<file path="src/rtl/sync_trigger_sequencer.sv">
// Firing sequencer: waits for the selected fast-gate window, aligns to a phase
// edge inside it, emits one trigger pulse and grades the wire-sensor acknowledge.
module sync_trigger_sequencer #(
   parameter int CNT_W        = 32,
   parameter int GATE_SKIP    = 1,
   parameter int PHASE_DELAY  = 0,
   parameter int TRIG_WIDTH   = 10,
   parameter int GATE_TIMEOUT = 2_000_000,
   parameter int ACK_MIN      = 400_000,
   parameter int ACK_TIMEOUT  = 1_000_000
) (
   input  logic       clk,
   input  logic       rst_n,
   input  logic       start_condition,
   input  logic       abort,
   input  logic       fast_gate,
   input  logic       phase_signal,
   input  logic       wire_sensor,
   output logic       output_trigger,
   output logic       busy,
   output logic       done,
   output logic [2:0] status,
   output logic [7:0] gate_count
);

   localparam logic [2:0] ST_IDLE       = 3'd0;
   localparam logic [2:0] ST_ARM        = 3'd1;
   localparam logic [2:0] ST_WAIT_PHASE = 3'd2;
   localparam logic [2:0] ST_DELAY      = 3'd3;
   localparam logic [2:0] ST_FIRE       = 3'd4;
   localparam logic [2:0] ST_WAIT_ACK   = 3'd5;
   localparam logic [2:0] ST_FAULT      = 3'd6;
   localparam logic [2:0] ST_END        = 3'd7;

   localparam logic [2:0] STAT_NONE      = 3'd0;
   localparam logic [2:0] STAT_OK        = 3'd1;
   localparam logic [2:0] STAT_GATE_TO   = 3'd2;
   localparam logic [2:0] STAT_WIN_MISS  = 3'd3;
   localparam logic [2:0] STAT_ACK_TO    = 3'd4;
   localparam logic [2:0] STAT_ACK_EARLY = 3'd5;
   localparam logic [2:0] STAT_ABORTED   = 3'd6;

   localparam logic [CNT_W-1:0] CNT_ONE   = CNT_W'(1);
   localparam logic [CNT_W-1:0] GATE_TO_C = CNT_W'(GATE_TIMEOUT);
   localparam logic [CNT_W-1:0] PD_LAST_C = CNT_W'((PHASE_DELAY > 0) ? PHASE_DELAY - 1 : 0);
   localparam logic [CNT_W-1:0] TW_LAST_C = CNT_W'(TRIG_WIDTH - 1);
   localparam logic [CNT_W-1:0] ACK_MIN_C = CNT_W'(ACK_MIN);
   localparam logic [CNT_W-1:0] ACK_TO_C  = CNT_W'(ACK_TIMEOUT);
   localparam logic [7:0]       SKIP_C    = 8'(GATE_SKIP);

   // Bits [1:0] are the synchroniser, bit [2] is the previous value for edge detect.
   logic [2:0] start_sync, gate_sync, phase_sync, wire_sync;
   logic       start_rise, gate_rise, gate_hi, phase_rise, wire_rise;

   logic [2:0]       state;
   logic [2:0]       fault_code;
   logic [CNT_W-1:0] cnt;
   logic             early;

   // NOTE: all clocked state uses non-blocking assignments so every flop samples
   // pre-edge values; blocking here would collapse the synchroniser chain.
   always_ff @(posedge clk or negedge rst_n) begin
      if (!rst_n) begin
         start_sync <= '0;
         gate_sync  <= '0;
         phase_sync <= '0;
         wire_sync  <= '0;
      end else begin
         start_sync <= {start_sync[1:0], start_condition};
         gate_sync  <= {gate_sync[1:0],  fast_gate};
         phase_sync <= {phase_sync[1:0], phase_signal};
         wire_sync  <= {wire_sync[1:0],  wire_sensor};
      end
   end

   assign start_rise = start_sync[1] & ~start_sync[2];
   assign gate_rise  = gate_sync[1]  & ~gate_sync[2];
   assign gate_hi    = gate_sync[1];
   assign phase_rise = phase_sync[1] & ~phase_sync[2];
   assign wire_rise  = wire_sync[1]  & ~wire_sync[2];

   always_ff @(posedge clk or negedge rst_n) begin
      if (!rst_n) begin
         state          <= ST_IDLE;
         fault_code     <= STAT_NONE;
         cnt            <= '0;
         early          <= 1'b0;
         output_trigger <= 1'b0;
         busy           <= 1'b0;
         done           <= 1'b0;
         status         <= STAT_NONE;
         gate_count     <= '0;
      end else begin
         done <= 1'b0;
         if (abort && (state != ST_IDLE)) begin
            state          <= ST_IDLE;
            output_trigger <= 1'b0;
            busy           <= 1'b0;
            done           <= 1'b1;
            status         <= STAT_ABORTED;
         end else begin
            case (state)
               ST_IDLE: begin
                  if (start_rise) begin
                     state      <= ST_ARM;
                     busy       <= 1'b1;
                     status     <= STAT_NONE;
                     gate_count <= '0;
                     cnt        <= '0;
                     early      <= 1'b0;
                  end
               end
               ST_ARM: begin
                  if (gate_rise) begin
                     cnt <= '0;
                     if (gate_count != 8'hFF) gate_count <= gate_count + 8'd1;
                     if (gate_count == SKIP_C) state <= ST_WAIT_PHASE;
                  end else if (cnt == GATE_TO_C) begin
                     fault_code <= STAT_GATE_TO;
                     state      <= ST_FAULT;
                  end else begin
                     cnt <= cnt + CNT_ONE;
                  end
               end
               ST_WAIT_PHASE: begin
                  // A phase edge in the same cycle as the gate fall still fires.
                  if (phase_rise) begin
                     cnt <= '0;
                     if (PHASE_DELAY > 0) begin
                        state <= ST_DELAY;
                     end else begin
                        state          <= ST_FIRE;
                        output_trigger <= 1'b1;
                     end
                  end else if (!gate_hi) begin
                     fault_code <= STAT_WIN_MISS;
                     state      <= ST_FAULT;
                  end
               end
               ST_DELAY: begin
                  if (cnt == PD_LAST_C) begin
                     state          <= ST_FIRE;
                     output_trigger <= 1'b1;
                     cnt            <= '0;
                  end else begin
                     cnt <= cnt + CNT_ONE;
                  end
               end
               ST_FIRE: begin
                  // cnt doubles as the ack counter from the trigger rise onward.
                  cnt <= cnt + CNT_ONE;
                  if (wire_rise) early <= 1'b1;
                  if (cnt == TW_LAST_C) begin
                     output_trigger <= 1'b0;
                     if (early || wire_rise) begin
                        fault_code <= STAT_ACK_EARLY;
                        state      <= ST_FAULT;
                     end else begin
                        state <= ST_WAIT_ACK;
                     end
                  end
               end
               ST_WAIT_ACK: begin
                  if (wire_rise) begin
                     if (cnt < ACK_MIN_C) begin
                        fault_code <= STAT_ACK_EARLY;
                        state      <= ST_FAULT;
                     end else begin
                        state <= ST_END;
                     end
                  end else if (cnt == ACK_TO_C) begin
                     fault_code <= STAT_ACK_TO;
                     state      <= ST_FAULT;
                  end else begin
                     cnt <= cnt + CNT_ONE;
                  end
               end
               ST_FAULT: begin
                  status <= fault_code;
                  done   <= 1'b1;
                  busy   <= 1'b0;
                  state  <= ST_IDLE;
               end
               ST_END: begin
                  status <= STAT_OK;
                  done   <= 1'b1;
                  busy   <= 1'b0;
                  state  <= ST_IDLE;
               end
               default: state <= ST_IDLE;
            endcase
         end
      end
   end

endmodule
</file>
<file path="config.mk">
export PLATFORM = ihp-sg13g2
export DESIGN_NAME = sync_trigger_sequencer
export DESIGN_NICKNAME = d
export VERILOG_FILES = /design/src/rtl/sync_trigger_sequencer.sv
export SDC_FILE = /design/constraint.sdc
export NUM_CORES = 1
export LEC_CHECK = 0
export BUFFER_PORTS_ARGS = -buffer_cell sg13g2_buf_4
export CAP_MARGIN = 20
export CORE_MARGIN = 20
export CORE_UTILIZATION = 45
export CTS_BUF_LIST = sg13g2_buf_2 sg13g2_buf_4 sg13g2_buf_8
export DETAILED_ROUTE_END_ITERATION = 12
export MAX_ROUTING_LAYER = Metal4
export SLEW_MARGIN = 30
export SYNTH_ARGS = -nofsm -noshare
export SYNTH_HDL_FRONTEND = slang
export SYNTH_SLANG_ARGS = --single-unit
</file>
<file path="constraint.sdc">
create_clock -name clk -period 2 [get_ports clk]
set_clock_uncertainty 0.15 [all_clocks]
set_input_delay 0.6 -clock clk [delete_from_list [all_inputs] [get_ports clk]]
set_output_delay 0.6 -clock clk [all_outputs]
set_load 0.01 [all_outputs]
</file>
# Word level (Yosys, flattened, before mapping)
# Index checks and enable logic that the tools add are counted.
[word_totals]
reg_bits = 65
input_bits = 7
out_inout_bits = 14
wordCells = 134
[classes]
addsub = 2
n_lt_le_gt_ge = 1
n_eq_ne = 36
n_mux = 52
n_bitwise = 9
n_reduce_logical = 21
[op_table]
columns = ["cell", "n"]
rows = [
  ["$mux W32", 7],
  ["$pmux W32 S6", 1],
  ["$mux W3", 22],
  ["$add A32 B1 Y32 const B", 1],
  ["$eq A32 B20 Y1 const B", 1],
  ["$eq A32 B21 Y1 const B", 1],
  ["$eq A32 B4 Y1 const B", 1],
  ["$logic_not A32 Y1", 1],
  ["$lt A32 B19 Y1 const B", 1],
  ["$ne A2 B2 Y1 const B", 13],
  ["$mux W8", 3],
  ["$ne A3 B3 Y1 const B", 7],
  ["$pmux W3 S7", 1],
  ["$ne A4 B4 Y1 const B", 4],
  ["$pmux W8 S2", 1],
  ["$reduce_and A7 Y1", 2],
  ["$eq A3 B3 Y1 const B", 4],
  ["$pmux W3 S4", 1],
  ["$reduce_bool A4 Y1", 3],
  ["$mux W1", 11],
  ["$reduce_and A10 Y1", 1],
  ["$pmux W3 S3", 1],
  ["$add A8 B1 Y8 const B", 1],
  ["$eq A8 B1 Y1 const B", 1],
  ["18 further kinds", 31],
]

# Logic depth before layout (Yosys ltp)
[logic_depth]
depth_word = 7
mapped_depth = 12
ltp_nobuf = 7

# Least setup slack after synthesis
# OpenSTA, ideal clock, no wires.
[synth_timing]
kind = "input-to-reg"
start = "in abort"
end = "reg cnt[7]"
setup_time_ns = 0.117
arrival_time_ns = 1.568
required_time_ns = 1.733
slack_ns = 0.165
stages = 9
n_path_buf = 3
cell_sequence = "buf_1 > nor2_1 > a22oi_1 > or2_2 > or2_1 > buf_1 > buf_8 > nor4_1 > a21o_1"
[synth_between]
elab_chain_len = 3
[synth_lines]
columns = ["item", "line", "text"]
rows = [
  ["start: declaration", "15", "input logic abort,"],
  ["$logic_and A1 B1 Y1", "95", "if (abort && (state != ST_IDLE)) begin"],
  ["$not A1 Y1 (no source line)", "n/a", ""],
  ["$reduce_and A7 Y1 (no source line)", "n/a", ""],
  ["end signal: assignment", "122", "cnt <= cnt + CNT_ONE;"],
  ["end signal: assignment", "146", "cnt <= cnt + CNT_ONE;"],
  ["end signal: assignment", "151", "cnt <= cnt + CNT_ONE;"],
  ["end: declaration", "57", "logic [CNT_W-1:0] cnt;"],
]
# No other way between the ends.
# A chain may end at the register's enable or synchronous reset.

# Worst setup path after layout
[layout_timing]
start = "reg cnt[9]"
end = "reg cnt[14]"
[layout_between]
elab_chain_len = 4
word_cells_on_any_way = 13
cone_classes = "1 x add/sub; 4 x eq/ne; 6 x mux; 2 x reduce/logical"
[layout_lines]
columns = ["item", "line", "text"]
rows = [
  ["$add A32 B1 Y32", "n/a", ""],
  ["$mux W32, on equally long branches", "171, 118", ""],
  ["$mux W32, on equally long branches", "164, 114", ""],
  ["$pmux W32 S6", "102", "case (state)"],
]
# Parallel ways exist; a longest one is shown, timed or not. The select of a mux whose other input is x is not followed.

==> results.yml <==
status:
  status: "finished with violations"
  violations: "fanout limit"
power:
  vdd_drop_max_uv: 16100
  leakage_nw: 509
  total_power_mw: 4.42
  power_density_nw_per_um2: 568
sta:
  slew_headroom_pct: 87.5
  drv_fanout: 1
  hold_violations: 0
  fin_crit_sh_pct: 89.9
  maxSlewViolCount: 0
  report.final.setup_viol: 0
  worst_pin_slew_ns: 0.314
  timing.hold.ws_ns: 0.0439
  grt_setup_unrepaired: "no"
  period_minus_slack_ns: 1.80
  final.setup.worst_slack_ns: 0.202
  setup_tns_ns: 0
  max_freq_ghz: 0.556
grt:
  track_usage_pct: 9.08
  grt_pass1_vias: 3455
  grt_first_pass_wirelength_um: 21300
  antenna_found_initial: 0
  grt_max_degree: 17
  grt_overflow: 0
cts:
  clkSlewWorstSetupHoldPaths_ns: 0.03
  clk_path_buf_depth: 2
  cts_setup_buffers: 0
  clockRootBuffer: "buf_4"
  cts_resized: 0
  clk_latency_ns: 0.35
  cts.sinks: 65
  cts_tree: "built"
  htree_levels: 4
  cts_made_buffers: 17
  ctsHoldBuffers: 0
logic_synthesis:
  syn_avg_cell_area_um2: 15.2
  synth_area_leaders: "dfrbpq_1 44%, o21ai_1 9.3%, buf_8 5.6%"
  synth_nets: 481
  ys_seq_area_share_pct: 44.1
  yosys_warnings: 1
  yosys.area.top_type: "dfrbpq_1"
  syn_inst: 474
  ys_seq_elements: 65
  synth_top_area_share_pct: 44.1
  yosysUniqueCellTypes: 33
  syn_area_um2: 7220
setup_path:
  critPathTopFamily: "simple AND/OR/NAND/NOR gates"
  cp.arrival_ns: 1.86
  worstSetupPathDepth: 9
  r2r_end: "cnt[14]"
  rrSetupSlack_ns: 0.20
  slowest_delay_ns: 0.27
  cp_max_fo: 8
  r2r_cells: 9
  slowest_stage: "nor4_1"
  rr_startpoint: "cnt[9]"
  crit_chain: "nand2_1 > nor4_1 > nand4_1 > a21oi_1 > or2_1 > buf_4 > buf_2 > o21ai_1 > o21ai_1"
  cpMostUsedCell: "o21ai_1"
  path_buf_inv: 2
  worst_ep_required_time_ns: 2.06
  crit_type: "flop to flop"
  crit_path_end_kind: "flop"
  crit_path_start_kind: "flop"
cells_and_area:
  drive_above_1_share_pct: 10.1
  mostFrequentLayoutCells: "74 x o21ai_1, 65 x dfrbpq_1, 43 x nand2_1"
  regArea_um2: 3180
  nNetsFinal: 527
  fillers: 877
  final_util_pct: 51.0
  multi_input_area_um2: 3350
  area_growth_pct: 7.74
  layout_commonest_cell: "o21ai_1"
  diodes: 0
detailed_routing:
  first_pass_iters: 5
  route.detailed.drc: 0
  vias: 3495
  antenna_left: 0
  routed_wl_um: 12900
  drtIter0Drc: 237
  wl_per_cell_um: 24.3
  viasPerCell: 6.56
placed_design:
  place_congestion: 0.599
  pre_cts_slack_ns: 0.0379
  hpwl_um: 9870
  io_buffers: 20
floorplanning:
  io_pins: 21
  placeableCoreArea_um2: 15300
  tap_cells: 0
  fp.dieH_um: 167
  start_util_pct: 47.3
  fp-row-count: 32
  dieArea_um2: 27800
  die_w_um: 167
worst_hold_path:
  worstHoldStart: "wire_sync[0]"
  hold_depth: 0
  min_to: "wire_sync[1]"
  hp-class: "flop to flop"
job:
  timing.max_cap.violations: 0
-- logic make-up (layout without fill, tap and decap cells) --
family	Yosys count	after routing	share of synthesized area, %
AND/OR/NAND/NOR	219	219	28.1
AO/OA/AOI/OAI	123	123	16.2
flip-flops	65	65	44.1
buffers and inverters	58	117	9.52
multiplexers	5	5	1.26
XOR/XNOR	4	4	0.804
-- power by group --
| part | internal (mW) | total, mW | switching, mW |
|---|---|---|---|
| Sequential | 1.97 | 2.06 | 0.0913 |
| Combinational | 0.526 | 1.32 | 0.793 |
| Clock | 0.626 | 1.04 | 0.409 |
-- flip-flops by register name (all words and copies together), names as in the netlist --
signal / flops
start_sync: 3
state: 3
output_trigger: 1
wire_sync: 3
done: 1
gate_count: 8
gate_sync: 3
early: 1
busy: 1
status: 3
fault_code: 3
phase_sync: 3
cnt: 32
-- synthesized netlist by cell type --
cell,n
dfrbpq_1,65
nor3_2,1
xor2_1,4
nand2_1,43
buf_1,14
a21oi_1,30
buf_4,1
and2_2,1
nor3_1,13
a21o_1,9
nand2b_1,20
nor2_1,36
or2_1,9
and3_1,6
o21ai_1,74
nand3_1,17
and4_2,1
or4_1,1
nor2_2,1
nor4_2,3
nand3b_1,7
or2_2,1
nand4_1,15
nor4_1,13
and2_1,15
buf_2,8
buf_8,17
inv_1,18
and4_1,5
a22oi_1,9
mux2_1,5
a221oi_1,1
nor2b_1,11
-- layout make-up --
type	count	area share, %
clock buffers	17	5.04
flip-flops and latches	65	40.9
repair buffers	67	8.67
clock inverters	15	1.05
multi-input cells	351	43.1
inverters	18	1.26
-- metal layers --
layer / routed length, um / GRT usage, % / vias up
Metal5: 0 / - / -
Metal4: 459 / 0.0645 / 0
Metal3: 5880 / 10.3 / 89
Metal2: 6600 / 16.5 / 1597
Metal1: - / - / 1809
-- worst max path at each step --
| stage | start | endpoint |
|---|---|---|
| finish | cnt[9] | cnt[14] |
| global route | cnt[9] | cnt[15] |
| CTS | cnt[0] | cnt[31] |
| detailed placement | abort | cnt[14] |
| global placement | abort | cnt[12] |
| floorplan | abort | cnt[7] |
-- per-stage QoR --
step | cell area (um^2) | instances
final | 7780 | 533
after global routing | 7780 | 533
after CTS | 7760 | 531
after detailed placement | 7290 | 499
after global placement | 7290 | 499
after floorplan | 7220 | 474
Power figures use the tool's default switching activity.
